File: src/rtl/gesture_decode.sv
// Gesture-flag byte decoder: priority-encodes each accepted I2C flag byte,
// pulses an event, counts gestures and holds an LED pattern for HOLD_CYCLES.
module gesture_decode #(
  parameter int HOLD_CYCLES = 25_000_000,
  parameter int CNT_W       = 25
) (
  input  logic       sys_clk,
  input  logic       sys_rst,
  input  logic       rd_valid,
  input  logic [7:0] rd_data,
  output logic       gest_valid,
  output logic [3:0] gest_code,
  output logic [3:0] led,
  output logic       busy,
  output logic [7:0] gest_cnt
);

  typedef enum logic {IDLE, SHOW} state_t;

  state_t           r_state;
  logic [CNT_W-1:0] r_hold;
  logic             r_gest_valid;
  logic [3:0]       r_gest_code;
  logic [3:0]       r_led;
  logic             r_busy;
  logic [7:0]       r_gest_cnt;

  logic       w_accept;
  logic       w_term;
  logic [3:0] w_code;
  logic [3:0] w_led;

  assign w_accept = rd_valid && (rd_data != 8'd0);
  assign w_term   = (r_hold == CNT_W'(HOLD_CYCLES - 1));

  // Lowest set bit wins: scan from the top so the last hit is the lowest.
  always_comb begin
    w_code = 4'd0;
    for (int i = 7; i >= 0; i--)
      if (rd_data[i]) w_code = 4'(i + 1);
  end

  always_comb begin
    case (w_code)
      4'd1:    w_led = 4'b0001;
      4'd2:    w_led = 4'b0010;
      4'd3:    w_led = 4'b0100;
      4'd4:    w_led = 4'b1000;
      4'd5:    w_led = 4'b0011;
      4'd6:    w_led = 4'b1100;
      4'd7:    w_led = 4'b0101;
      4'd8:    w_led = 4'b1010;
      default: w_led = 4'b0000;
    endcase
  end

  // A new acceptance always takes priority over terminal count.
  always_ff @(posedge sys_clk) begin
    if (sys_rst) begin
      r_state      <= IDLE;
      r_hold       <= '0;
      r_gest_valid <= 1'b0;
      r_gest_code  <= 4'd0;
      r_led        <= 4'd0;
      r_busy       <= 1'b0;
      r_gest_cnt   <= 8'd0;
    end else begin
      r_gest_valid <= 1'b0;
      if (w_accept) begin
        r_state      <= SHOW;
        r_hold       <= '0;
        r_gest_valid <= 1'b1;
        r_gest_code  <= w_code;
        r_led        <= w_led;
        r_busy       <= 1'b1;
        r_gest_cnt   <= r_gest_cnt + 8'd1;
      end else if (r_state == SHOW) begin
        if (w_term) begin
          r_state <= IDLE;
          r_hold  <= '0;
          r_led   <= 4'd0;
          r_busy  <= 1'b0;
        end else begin
          r_hold  <= r_hold + 1'b1;
        end
      end
    end
  end

  assign gest_valid = r_gest_valid;
  assign gest_code  = r_gest_code;
  assign led        = r_led;
  assign busy       = r_busy;
  assign gest_cnt   = r_gest_cnt;

endmodule

File: config.mk
export PLATFORM = asap7
export DESIGN_NAME = gesture_decode
export DESIGN_NICKNAME = d
export VERILOG_FILES = /design/src/rtl/gesture_decode.sv
export SDC_FILE = /design/constraint.sdc
export NUM_CORES = 1
export LEC_CHECK = 0
export ABC_CLOCK_PERIOD_IN_PS = 660
export BUFFER_PORTS_ARGS = -buffer_cell BUFx4_ASAP7_75t_R
export CORE_MARGIN = 1
export CORE_UTILIZATION = 40
export CORNER = WC
export CTS_CLUSTER_SIZE = 20
export DETAILED_ROUTE_END_ITERATION = 6
export GPL_ROUTABILITY_DRIVEN = 0
export SYNTH_ARGS = -nofsm -noshare
export SYNTH_HDL_FRONTEND = slang
export SYNTH_SLANG_ARGS = --single-unit
File: constraint.sdc
# times in ps, capacitances in fF
create_clock -name sys_clk -period 660 [get_ports sys_clk]
set_clock_uncertainty 10 [all_clocks]
set_input_delay 66 -clock sys_clk [delete_from_list [all_inputs] [get_ports sys_clk]]
set_output_delay 66 -clock sys_clk [all_outputs]
set_load 0.5 [all_outputs]
== After elaboration in Yosys (flattened, before gate mapping) ==
Memory sizes are Yosys's and may differ from the RTL's.
Cells that the tools add are included.

* Divide/modulo/power cells: 0
* Shifts and indexed selects: 0
* Mux-type cells: 19
* Bitwise logic cells: 0
* $lt $le $gt $ge: 0
* Equal/unequal tests: 1
* Reduce and logical (&&, ||, !) cells: 6
* Multipliers: 0
* Add/subtract/negate cells: 2

{| class="wikitable"
|+ Operator list
! operator !! number
|-
| 4-bit 2-to-1 mux || 11
|-
| 25-bit by 1-bit adder with 25-bit output, second input constant || 1
|-
| 25-bit equality test, second input constant || 1
|-
| 25-bit 2-to-1 mux || 1
|-
| 8-bit by 1-bit adder with 8-bit output, second input constant || 1
|-
| 8-bit nonzero test || 1
|-
| 1-bit 2-to-1 mux || 7
|-
| 2-bit nonzero test || 2
|-
| 2-bit AND reduction || 1
|-
| 2-bit OR reduction || 1
|-
| 1-bit logical AND || 1
|}

* Memories kept: 1
* ROM bits: 64
* Bits in writable memories: 0
* Bits in latches: 0
* Input bits: 11
* Flip-flop bits (word level): 44
* Word-level logic and storage cells: 36

{| class="wikitable"
|+ Memory list
! name !! depth !! bits a word !! read ports !! clocked after Yosys merged registers in !! wr ports !! RTL line !! text
|-
| (name not given) || 16 || 4 || 1 || 0 || 0 || 44 || <nowiki>case (w_code)</nowiki>
|}

== Depth between registers and ports, before layout ==
Gate-level depths: netlist of the first run.
An unclocked memory read counts as a cell.

* Word-level depth: 10
* Mapped depth: 7

== Least setup slack after synthesis of the first run ==
OpenSTA, ideal clock, no wires.

* Path kind: reg2reg
* From: reg r_hold[7]
* To: reg r_hold[14]
* Setup slack: 224.2 ps
* Cell stages (with the launch flop): 6
* Data arrival time: 397.7 ps
* Path buffers: 0
* Cells stage by stage: DFFHQNx1 -> OR5x1 -> OR3x1 -> OR4x1 -> XOR2x2 -> AND2x2

* Word-level cells in the longest chain between the ends: 2

{| class="wikitable"
|+ Ends and longest elaborated chain
! item !! RTL line !! text
|-
| start: declaration || 21 || <nowiki>logic [CNT_W-1:0] r_hold;</nowiki>
|-
| start signal: assignment || 84 || <nowiki>r_hold <= r_hold + 1'b1;</nowiki>
|-
| 25-bit by 1-bit adder with 25-bit output / 25-bit equality test (equally long branches) || 84, 34 ||
|-
| 25-bit 2-to-1 mux (*) || 78 || <nowiki>if (w_term) begin</nowiki>
|}

Mark *: on every way between the ends. The rest lies on a longest branch, timed or not.
A chain may end at the register's enable or synchronous reset.

== Final worst setup path of the first run ==
* From: reg r_hold[6]
* To: reg r_hold[21]

Same word-level chain as after synthesis.

==> impl_metrics.py, run 1 <==
metrics = {
    "run_status": {
        "status": "completed",
    },
    "power_and_ir_drop": {
        "powerDensity_nw_per_um2": 3060,
        "p_leak_nw": 433,
        "clockPowerShare_pct": 30.0,
        "power_uw": 107,
        "p_seq_share_pct": 60.2,
        "comb_power_share_pct": 9.8,
        "intPower_uw": 81.4,
        "peakVddDrop_v": 0.000828,
        "switchingPower_uw": 24.9,
        "p_sw_share_pct": 23.3,
    },
    "finish": {
        "final_nets": 270,
        "syn2layout_area_growth_pct": 14.5,
        "postLayoutCellArea_sq_um": 34.9,
        "final_cells": 324,
        "layout-drive-gt1-share_pct": 27.3,
        "multi_input_area_sq_um": 15.3,
        "final-seq-area_sq_um": 12.8,
        "fillers": 416,
        "n_antenna_cell": 0,
    },
    "detailed_routing": {
        "remaining_drc_errors": 0,
        "detail_route.wl_per_cell_microns": 1.56,
        "detail_route.iter0.violations": 67,
        "drt_pass1_iterations": 4,
        "viasPerCell": 6.24,
        "vias": 2023,
        "ant_nets": 0,
        "drt-total-wl_microns": 507,
    },
    "min_path": {
        "hold_path_class": "input pin to register",
        "min_from": "sys_rst",
    },
    "sta": {
        "post-route-min-period_ps": 473,
        "relSlewSlack_pct": 51.4,
        "hold_viol_final": 0,
        "fmax_mhz": 2110,
        "finalCritPeriodShare_pct": 71.7,
        "slew_violations": 0,
        "whs_ps": 16.6,
        "rsz0062_at_grt": "false",
        "setup-tns-final_ps": 0,
        "worst_slew_pin_slew_ps": 155,
        "setup_viol": 0,
    },
    "clock_tree": {
        "cts_tree": "built",
        "clock_latency_ps": 83,
        "cts_root_buf": "BUFx2",
        "cts_buffers": 5,
        "postCtsSetupBuffers": 0,
        "htreeDepth": 2,
        "clk_pin_slew_ps": 62,
        "cts_sinks": 44,
        "clk_path_buf_depth": 2,
    },
    "grt": {
        "track_usage_pct": 5.80,
        "grt-ovfl-total": 0,
        "grt_pass1_wl_microns": 849,
        "grt_pass1_vias": 1914,
        "grt_max_degree": 17,
    },
    "flow_run": {
        "drv_cap": 0,
    },
    "synthesis": {
        "ys_warn_count": 1,
        "yosysSeqAreaShare_pct": 42.1,
        "synthDistinctLibCells": 30,
        "syn_area_sq_um": 30.5,
        "avgSynthCellArea_sq_um": 0.129,
        "yosys_register_bits": 44,
        "synth_nets": 247,
        "syn_inst": 236,
    },
    "worst_setup_path": {
        "startpoint_type": "register",
        "cp-startpoint": "r_hold[6]$_SDFFE_PP0P_",
        "critPathCaptureType": "register",
        "critical_path_class": "register to register",
        "cp.arrival_ps": 524,
        "critPathRequiredTime_ps": 711,
        "cp_max_fo": 8,
        "r2r_start": "r_hold[6]$_SDFFE_PP0P_",
    },
    "floorplan": {
        "initial_utilization_pct": 40.6,
        "core_sq_um": 75.1,
        "dieArea_sq_um": 115,
        "pin_count": 29,
        "dieHeight_microns": 10.7,
        "row_count": 32,
        "die_x_microns": 10.7,
    },
    "placement": {
        "hpwl_microns": 377,
        "place_inst": 315,
        "io_buffers": 28,
        "placed_area_sq_um": 34.1,
    },
}
layer usage:
layer	part of all wire, %	GRT usage [%]	wire length [microns]	vias to the layer above
M4	6.5	2.37	33	23
M6	0	0	0	0
M7	0	0	0	-
M3	45	10.3	226	86
M5	3.7	2.39	19	0
M2	45	13.7	229	1059
M1	-	-	-	855
kinds of logic after synthesis:
logic type,synth area share (%)
buffers and inverters,7.70
AOI/OAI and AO/OA,10.1
and+or+nand+nor,34.8
xor gates and xnor gates,5.31
DFF,42.1
layout by cell type (no fill, tap or decap), types with 4 or more instances in the layout:
cell type | netlist | final
AND2x2 | 11 | 11
AND3x1 | 24 | 24
OR5x1 | 7 | 7
OR4x1 | 12 | 12
XOR2x2 | 6 | 6
INVx1 | 29 | 29
NOR2x1 | 8 | 8
BUFx2 | 8 | 7
NAND2x1 | 18 | 18
DFFHQNx1 | 44 | 44
OA21x2 | 5 | 5
OR2x2 | 5 | 5
OR3x1 | 19 | 19
BUFx4 | 0 | 28
OAI21x1 | 7 | 7
AO21x1 | 4 | 4
power groups by stage:
stage,Combinational [mW],Sequential (mW),Clock (mW)
global route,0.0110,0.0644,0.0347
finish,0.0104,0.0643,0.0320
detailed placement,0.0104,0.0669,0
global placement,0.0105,0.0669,0
floorplan,0.00714,0.0666,0
CTS,0.0106,0.0643,0.0330
cell type report:
class	count	area share [%]
Sequential cell	44	36.7
Timing Repair Buffer	29	8.39
Clock buffer	7	1.84
Clock inverter	1	0.209
Multi-Input combinational cell	150	43.8
Tap cell	64	5.34
Inverter	29	3.63
cells in the mapped netlist, drive strengths merged:
master / number / area (sq um)
AND2: 11 / 0.962
AND3: 25 / 2.20
AND4: 3 / 0.306
AND5: 2 / 0.233
AO21: 4 / 0.350
AO22: 1 / 0.131
AO221: 1 / 0.146
AO32: 3 / 0.350
AOI21: 1 / 0.117
AOI211: 1 / 0.175
BUF: 13 / 1.08
DFFHQN: 44 / 12.8
INV: 29 / 1.27
NAND2: 18 / 1.57
NOR2: 8 / 0.700
NOR3: 3 / 0.481
OA21: 5 / 0.510
OA211: 3 / 0.350
OAI21: 7 / 0.816
OAI22: 1 / 0.146
OR2: 5 / 0.437
OR3: 19 / 1.66
OR4: 12 / 1.22
OR5: 7 / 0.816
XNOR2: 4 / 0.656
XOR2: 6 / 0.962
what timing repair did:
item	in CTS	in global routing
hold buffers	1	0
endpoints found under the hold margin	2	0
gates resized for setup	0	0
stage by stage:
| step | worst slack, ps | util (%) |
|---|---|---|
| final | 187 | 46.5 |
| after global routing | 169 | 46.5 |
| after CTS | 189 | 46.5 |
| after detailed placement | 200 | 45.4 |
| after global placement | 203 | 45.4 |
| after floorplan | 224 | - |
critical path, cell delays in order (launching register included):
cell and delay [ps]:
DFFHQNx1 127, OR5x1 81, OR5x1 96, OR4x1 72, NAND2x1 20, AND3x2 44
state kept, by name, summed over array words and instances, names as in the netlist:
name	cells
r_hold	25
led	4
gest_cnt	8
r_state	1
gest_code	4
busy	1
gest_valid	1
worst paths after layout:
check | to | slack, ps | cells past startpoint
setup / recovery | r_hold[21]$_SDFFE_PP0P_ | 187 | 5
hold / removal | busy$_SDFFE_PP0P_ | 17 | 3
setup reg to reg | r_hold[21]$_SDFFE_PP0P_ | 187 | 5
hold reg to reg | led[2]$_SDFFE_PP0P_ | 70 | 1
(Power assumes the default switching activity.)
==> run 2, diff against run 1 <==
- ABC_AREA: default -> 1
- ABC_CLOCK_PERIOD_IN_PS: 660 -> 395
- clock period: 660 -> 395 ps (I/O delays scaled with it)
==> run 2 against run 1 <==
Routed wire length up 20%. Clock power up 120%. Worst hold slack worse by 10 ps. Clock-buffer cell count down 1. Area after synthesis up 20%. Combinational power up 110%. Core utilization up 3.5 points. Via count up 20%. Maximum frequency up 22%. Global-route usage up 0.059 points. Largest cell class unchanged. Highest routed layer unchanged.
==> impl_metrics.py, run 2 <==
metrics = {
    "clock_tree": {
        "cts_root_buf": "BUFx2",
        "clk_path_buf_depth": 2,
        "htreeDepth": 2,
        "cts_buffers": 5,
        "clock_latency_ps": 87,
        "cts_sinks": 44,
        "cts_tree": "built",
        "clk_pin_slew_ps": 72,
    },
    "flow_run": {
        "drv_cap": 0,
    },
    "worst_setup_path": {
        "cp_max_fo": 7,
        "crit_chain": "BUFx3 > NAND2x1 > NOR2x1 > NAND2x1 > NOR2x1 > NAND2x1 > OAI21x1 > BUFx6f > NOR3x1",
        "critPathRequiredTime_ps": 451,
        "crit_family": "simple AND/OR/NAND/NOR gates",
        "critical_path_class": "register to register",
        "slowest_stage": "DFFHQNx1",
        "cp.arrival_ps": 443,
        "crit_buf_inv": 2,
        "cp_common_cell": "NAND2x1",
        "startpoint_type": "register",
        "critPathMaxStageDelay_ps": 101,
        "critPathCaptureType": "register",
    },
    "sta": {
        "finalCritPeriodShare_pct": 97.9,
        "hold_viol_final": 0,
        "setup_viol": 0,
        "rsz0062_at_grt": "true",
        "whs_ps": 6.46,
        "worst_slew_pin_slew_ps": 96.3,
        "slew_violations": 0,
        "fmax_mhz": 2590,
        "setup-tns-final_ps": 0,
        "relSlewSlack_pct": 69.9,
        "post-route-min-period_ps": 387,
    },
    "synthesis": {
        "ys_warn_count": 1,
        "synth_nets": 305,
        "avgSynthCellArea_sq_um": 0.125,
        "yosysTopAreaCellShare_pct": 35.0,
        "yosysSeqAreaShare_pct": 35.0,
        "async_flop_share_pct": 0,
        "yosysMostFrequentCell": "NOR2x1",
        "synthFlopType": "DFFHQNx1",
        "syn_area_sq_um": 36.6,
        "synthDistinctLibCells": 26,
        "syn_inst": 294,
        "yosys-top-cells-area": "DFFHQNx1 35%, NOR2x1 11%, NAND2x1 9.6%",
        "yosys_register_bits": 44,
        "yosys.area.top_type": "DFFHQNx1",
        "synthTopCellsByCount": "48 x NOR2x1, 46 x INVx1, 44 x DFFHQNx1",
    },
    "power_and_ir_drop": {
        "p_leak_nw": 536,
        "powerDensity_nw_per_um2": 4430,
        "peakVddDrop_v": 0.00169,
    },
    "placement": {
        "io_buffers": 28,
        "place_inst": 412,
        "hpwl_microns": 490,
    },
    "detailed_routing": {
        "drt-total-wl_microns": 608,
        "detail_route.iter0.violations": 20,
        "drt_pass1_iterations": 2,
        "detail_route.wl_per_cell_microns": 1.41,
        "vias": 2422,
        "viasPerCell": 5.62,
        "remaining_drc_errors": 0,
        "ant_nets": 0,
    },
    "floorplan": {
        "initial_utilization_pct": 40.8,
        "dieHeight_microns": 11.6,
        "core_sq_um": 89.8,
        "row_count": 35,
        "pin_count": 29,
        "die_x_microns": 11.6,
        "dieArea_sq_um": 134,
    },
    "grt": {
        "grt_max_degree": 16,
        "track_usage_pct": 5.86,
        "grt_pass1_vias": 2376,
        "grt-ovfl-total": 0,
        "grt_pass1_wl_mm": 1.05,
    },
    "finish": {
        "final_nets": 371,
        "layout_common_cells": "48 x NOR2x1, 44 x INVx1, 44 x DFFHQNx1, 38 x NAND2x1, 35 x BUFx2",
        "post-route-util_pct": 50.0,
        "layout_commonest_cell": "NOR2x1",
        "final_cells": 431,
        "layout-drive-gt1-share_pct": 30.7,
        "largest_reg_flops": 25,
        "n_antenna_cell": 0,
        "regMostFlops": "r_hold",
        "syn2layout_area_growth_pct": 22.6,
    },
    "min_path": {
        "hold_path_class": "input pin to register",
    },
    "run_status": {
        "status": "completed",
    },
}
[run 2: cell count changes after synthesis, sizes merged, moves of 12 or more]
cell / change
NOR2: +51
NAND2: +24
INV: +19
OR3: -16
OR4: -12
[run 2: cell families after synthesis]
family                 Yosys count  synth area share [%]
XOR/XNOR                         7                  3.07
AND/OR/NAND/NOR                152                  42.5
buffers and inverters           52                  7.17
AO/OA/AOI/OAI                   39                  12.3
flip-flops                      44                  35.0
[run 2: area by class of cell]
type,count,area (sq um)
timing repair buffer,63,5.60
clock inverter,2,0.190
sequential,44,12.8
fill,500,44.9
inverter,48,2.16
tap,70,2.04
clock buffer,6,0.802
multi-input combinational,198,21.3
[run 2: metal layers]
metal	vias to the layer above	GRT usage [%]	wire length, microns
M2	1290	13.9	271
M6	0	0	0
M4	23	1.52	24
M3	57	11.3	288
M5	0	1.82	23
M1	1052	-	-
M7	-	0	0
[run 2: worst paths after layout]
kind	start	to	slack [ps]	cells after the start
min reg2reg	led[3]$_SDFFE_PP0P_	led[3]$_SDFFE_PP0P_	66	1
max	r_hold[7]$_SDFFE_PP0P_	r_hold[21]$_SDFFE_PP0P_	8	9
max reg2reg	r_hold[7]$_SDFFE_PP0P_	r_hold[21]$_SDFFE_PP0P_	8	9
min	sys_rst	gest_cnt[3]$_SDFFE_PP0P_	6	4
[run 2: worst min-delay path: cells and delay by family]
kind / cells / cell delay (ps)
simple gates: 1 / 18
buf+inv: 2 / 56
compound gates: 1 / 23
[run 2: repair_timing]
item                                    CTS  global route
hold endpoints to repair                  4             0
endpoints found under the setup margin   10            17
pin swaps                                 0             6
hold buffers                              2             0
setup buffers                             3             6
gates resized for setup                   0             5
[run 2: power by group]
| group | internal, mW | switching (mW) | total [mW] |
|---|---|---|---|
| logic | 0.0103 | 0.0115 | 0.0222 |
| registers | 0.106 | 0.00141 | 0.107 |
| clock network | 0.0327 | 0.0370 | 0.0697 |
| total | 0.148 | 0.0499 | 0.199 |
[run 2: through the flow]
| stage | total power [mW] | instance area [sq um] | worst slack [ps] |
|---|---|---|---|
| after detailed placement | 0.133 | 43.0 | 8.36 |
| after global routing | 0.205 | 44.9 | -5.27 |
| final | 0.199 | 44.9 | 8.44 |
| after global placement | 0.133 | 43.0 | 3.14 |
| after CTS | 0.201 | 44.3 | 1.29 |
| after floorplan | 0.125 | 36.7 | -1.51 |
==> run 3, diff against run 2 <==
- RECOVER_POWER: default -> 50
==> run 3 against run 2 <==
Highest routed layer unchanged. Sequential cell count stayed put. Worst setup slack stayed put. Combinational power hardly changed. Global-route usage stayed put.
==> impl_metrics.py, run 3 (same netlist as run 2, synthesis figures left out) <==
metrics = {
    "power_and_ir_drop": {
        "power_uw": 199,
        "powerDensity_nw_per_um2": 4430,
        "p_leak_nw": 535,
        "peakVddDrop_v": 0.00169,
    },
    "floorplan": {
        "dieHeight_microns": 11.6,
        "core_sq_um": 89.8,
        "initial_utilization_pct": 40.8,
        "pin_count": 29,
        "row_count": 35,
        "die_x_microns": 11.6,
        "dieArea_sq_um": 134,
    },
    "clock_tree": {
        "cts_buffers": 5,
        "htreeDepth": 2,
        "clk_path_buf_depth": 2,
        "cts_sinks": 44,
        "clk_pin_slew_ps": 72,
        "cts_root_buf": "BUFx2",
        "cts_tree": "built",
        "clock_latency_ps": 87,
    },
    "worst_setup_path": {
        "cp.arrival_ps": 443,
        "r2r_start": "r_hold[7]$_SDFFE_PP0P_",
        "cp_common_cell": "NAND2x1",
        "crit_family": "simple AND/OR/NAND/NOR gates",
        "critPathMaxStageDelay_ps": 101,
        "path_depth": 9,
        "startpoint_type": "register",
        "crit_buf_inv": 2,
        "r2r_end": "r_hold[21]$_SDFFE_PP0P_",
        "rr_worst_depth": 9,
        "critPathRequiredTime_ps": 451,
        "slowest_stage": "DFFHQNx1",
        "cp_max_fo": 7,
        "critPathCaptureType": "register",
        "critical_path_class": "register to register",
        "r2r_slack_ps": 8,
        "crit_chain": "BUFx3 > NAND2x1 > NOR2x1 > NAND2x1 > NOR2x1 > NAND2x1 > OAI21x1 > BUFx6f > NOR3x1",
    },
    "detailed_routing": {
        "ant_nets": 0,
        "detail_route.wl_per_cell_microns": 1.41,
        "viasPerCell": 5.62,
        "drt-total-wl_microns": 608,
        "vias": 2422,
        "drt_pass1_iterations": 2,
        "detail_route.iter0.violations": 20,
        "remaining_drc_errors": 0,
    },
    "min_path": {
        "hold_path_class": "input pin to register",
        "min_from": "sys_rst",
        "hold_end": "gest_cnt[3]$_SDFFE_PP0P_",
        "whs_path_depth": 4,
    },
    "grt": {
        "grt_max_degree": 16,
        "track_usage_pct": 5.86,
        "grt-ovfl-total": 0,
        "grt_pass1_vias": 2376,
        "grt_pass1_wl_mm": 1.05,
    },
    "sta": {
        "whs_ps": 6.46,
        "relSlewSlack_pct": 69.2,
        "setup_viol": 0,
        "hold_viol_final": 0,
        "slew_violations": 0,
        "finalCritPeriodShare_pct": 97.9,
        "post-route-min-period_ps": 387,
        "fmax_mhz": 2590,
        "layout_setup_ws_ps": 8.44,
        "worst_slew_pin_slew_ps": 98.5,
        "rsz0062_at_grt": "true",
    },
    "finish": {
        "n_antenna_cell": 0,
        "regMostFlops": "r_hold",
        "layout_commonest_cell": "NOR2x1",
        "layout_common_cells": "48 x NOR2x1, 46 x INVx1, 44 x DFFHQNx1, 38 x NAND2x1, 35 x BUFx2",
        "layout-drive-gt1-share_pct": 30.2,
        "largest_reg_flops": 25,
        "syn2layout_area_growth_pct": 22.5,
        "final_nets": 371,
    },
    "flow_run": {
        "drv_cap": 0,
    },
    "run_status": {
        "status": "completed",
    },
    "placement": {
        "pre_cts_slack_ps": 8.36,
        "io_buffers": 28,
        "hpwl_microns": 490,
    },
}
-- run 3: cell count changes in the layout (fill, tap and decap cells not counted) --
cell	previous run	this run
INVx2	4	2
INVx1	44	46
-- run 3: cell type report --
cell class,count,area [sq um]
fill,502,45.0
clock buffer,6,0.802
clock inverter,2,0.190
inverter,48,2.13
multi-input combinational,198,21.3
timing repair buffer,63,5.60
sequential,44,12.8
tap,70,2.04
-- run 3: worst max path at each step --
stage / start / to
2_1_floorplan: r_hold[8]$_SDFFE_PP0P_ / led[3]$_SDFFE_PP0P_
3_3_place_gp: r_hold[0]$_SDFFE_PP0P_ / r_hold[20]$_SDFFE_PP0P_
3_5_place_dp: r_hold[0]$_SDFFE_PP0P_ / r_hold[20]$_SDFFE_PP0P_
4_1_cts: r_hold[7]$_SDFFE_PP0P_ / r_hold[20]$_SDFFE_PP0P_
5_1_grt: r_hold[7]$_SDFFE_PP0P_ / r_hold[20]$_SDFFE_PP0P_
6_report: r_hold[7]$_SDFFE_PP0P_ / r_hold[21]$_SDFFE_PP0P_
-- run 3: what timing repair did --
action / 4_1_cts / 5_1_grt
endpoints found under the hold margin: 4 / 0
endpoints found under the setup margin: 10 / 17
setup buffers: 3 / 6
pin swaps: 0 / 6
hold buffers: 2 / 0
gates resized for setup: 0 / 5
-- run 3: report_power, final --
group          leakage, nW  total, mW  switching (mW)  internal [mW]
registers              113      0.107         0.00141          0.106
clock network         17.8     0.0697          0.0370         0.0327
logic                  404     0.0222          0.0115         0.0103
total                  535      0.199          0.0499          0.148
-- run 3: stage by stage --
stage               utilization (%)  area [sq um]  instances  setup TNS, ps
finish                         50.0          44.9        431              0
global route                   50.0          44.9        431          -26.9
CTS                            49.4          44.3        425              0
detailed placement             47.9          43.0        412              0
global placement               47.9          43.0        412              0
floorplan                         -          36.7        294          -1.51
-- run 3: routing by layer --
layer | global-route usage, % | wire length (microns) | vias to the layer above
M2 | 13.9 | 271 | 1290
M3 | 11.3 | 288 | 57
M5 | 1.82 | 23 | 0
M6 | 0 | 0 | 0
M7 | 0 | 0 | -
M1 | - | - | 1052
M4 | 1.52 | 24 | 23
-- run 3: tightest hold or removal path, stage by stage --
cell and delay [ps]:
BUFx2 19, BUFx4 37, NOR2x1 18, OA21x2 23
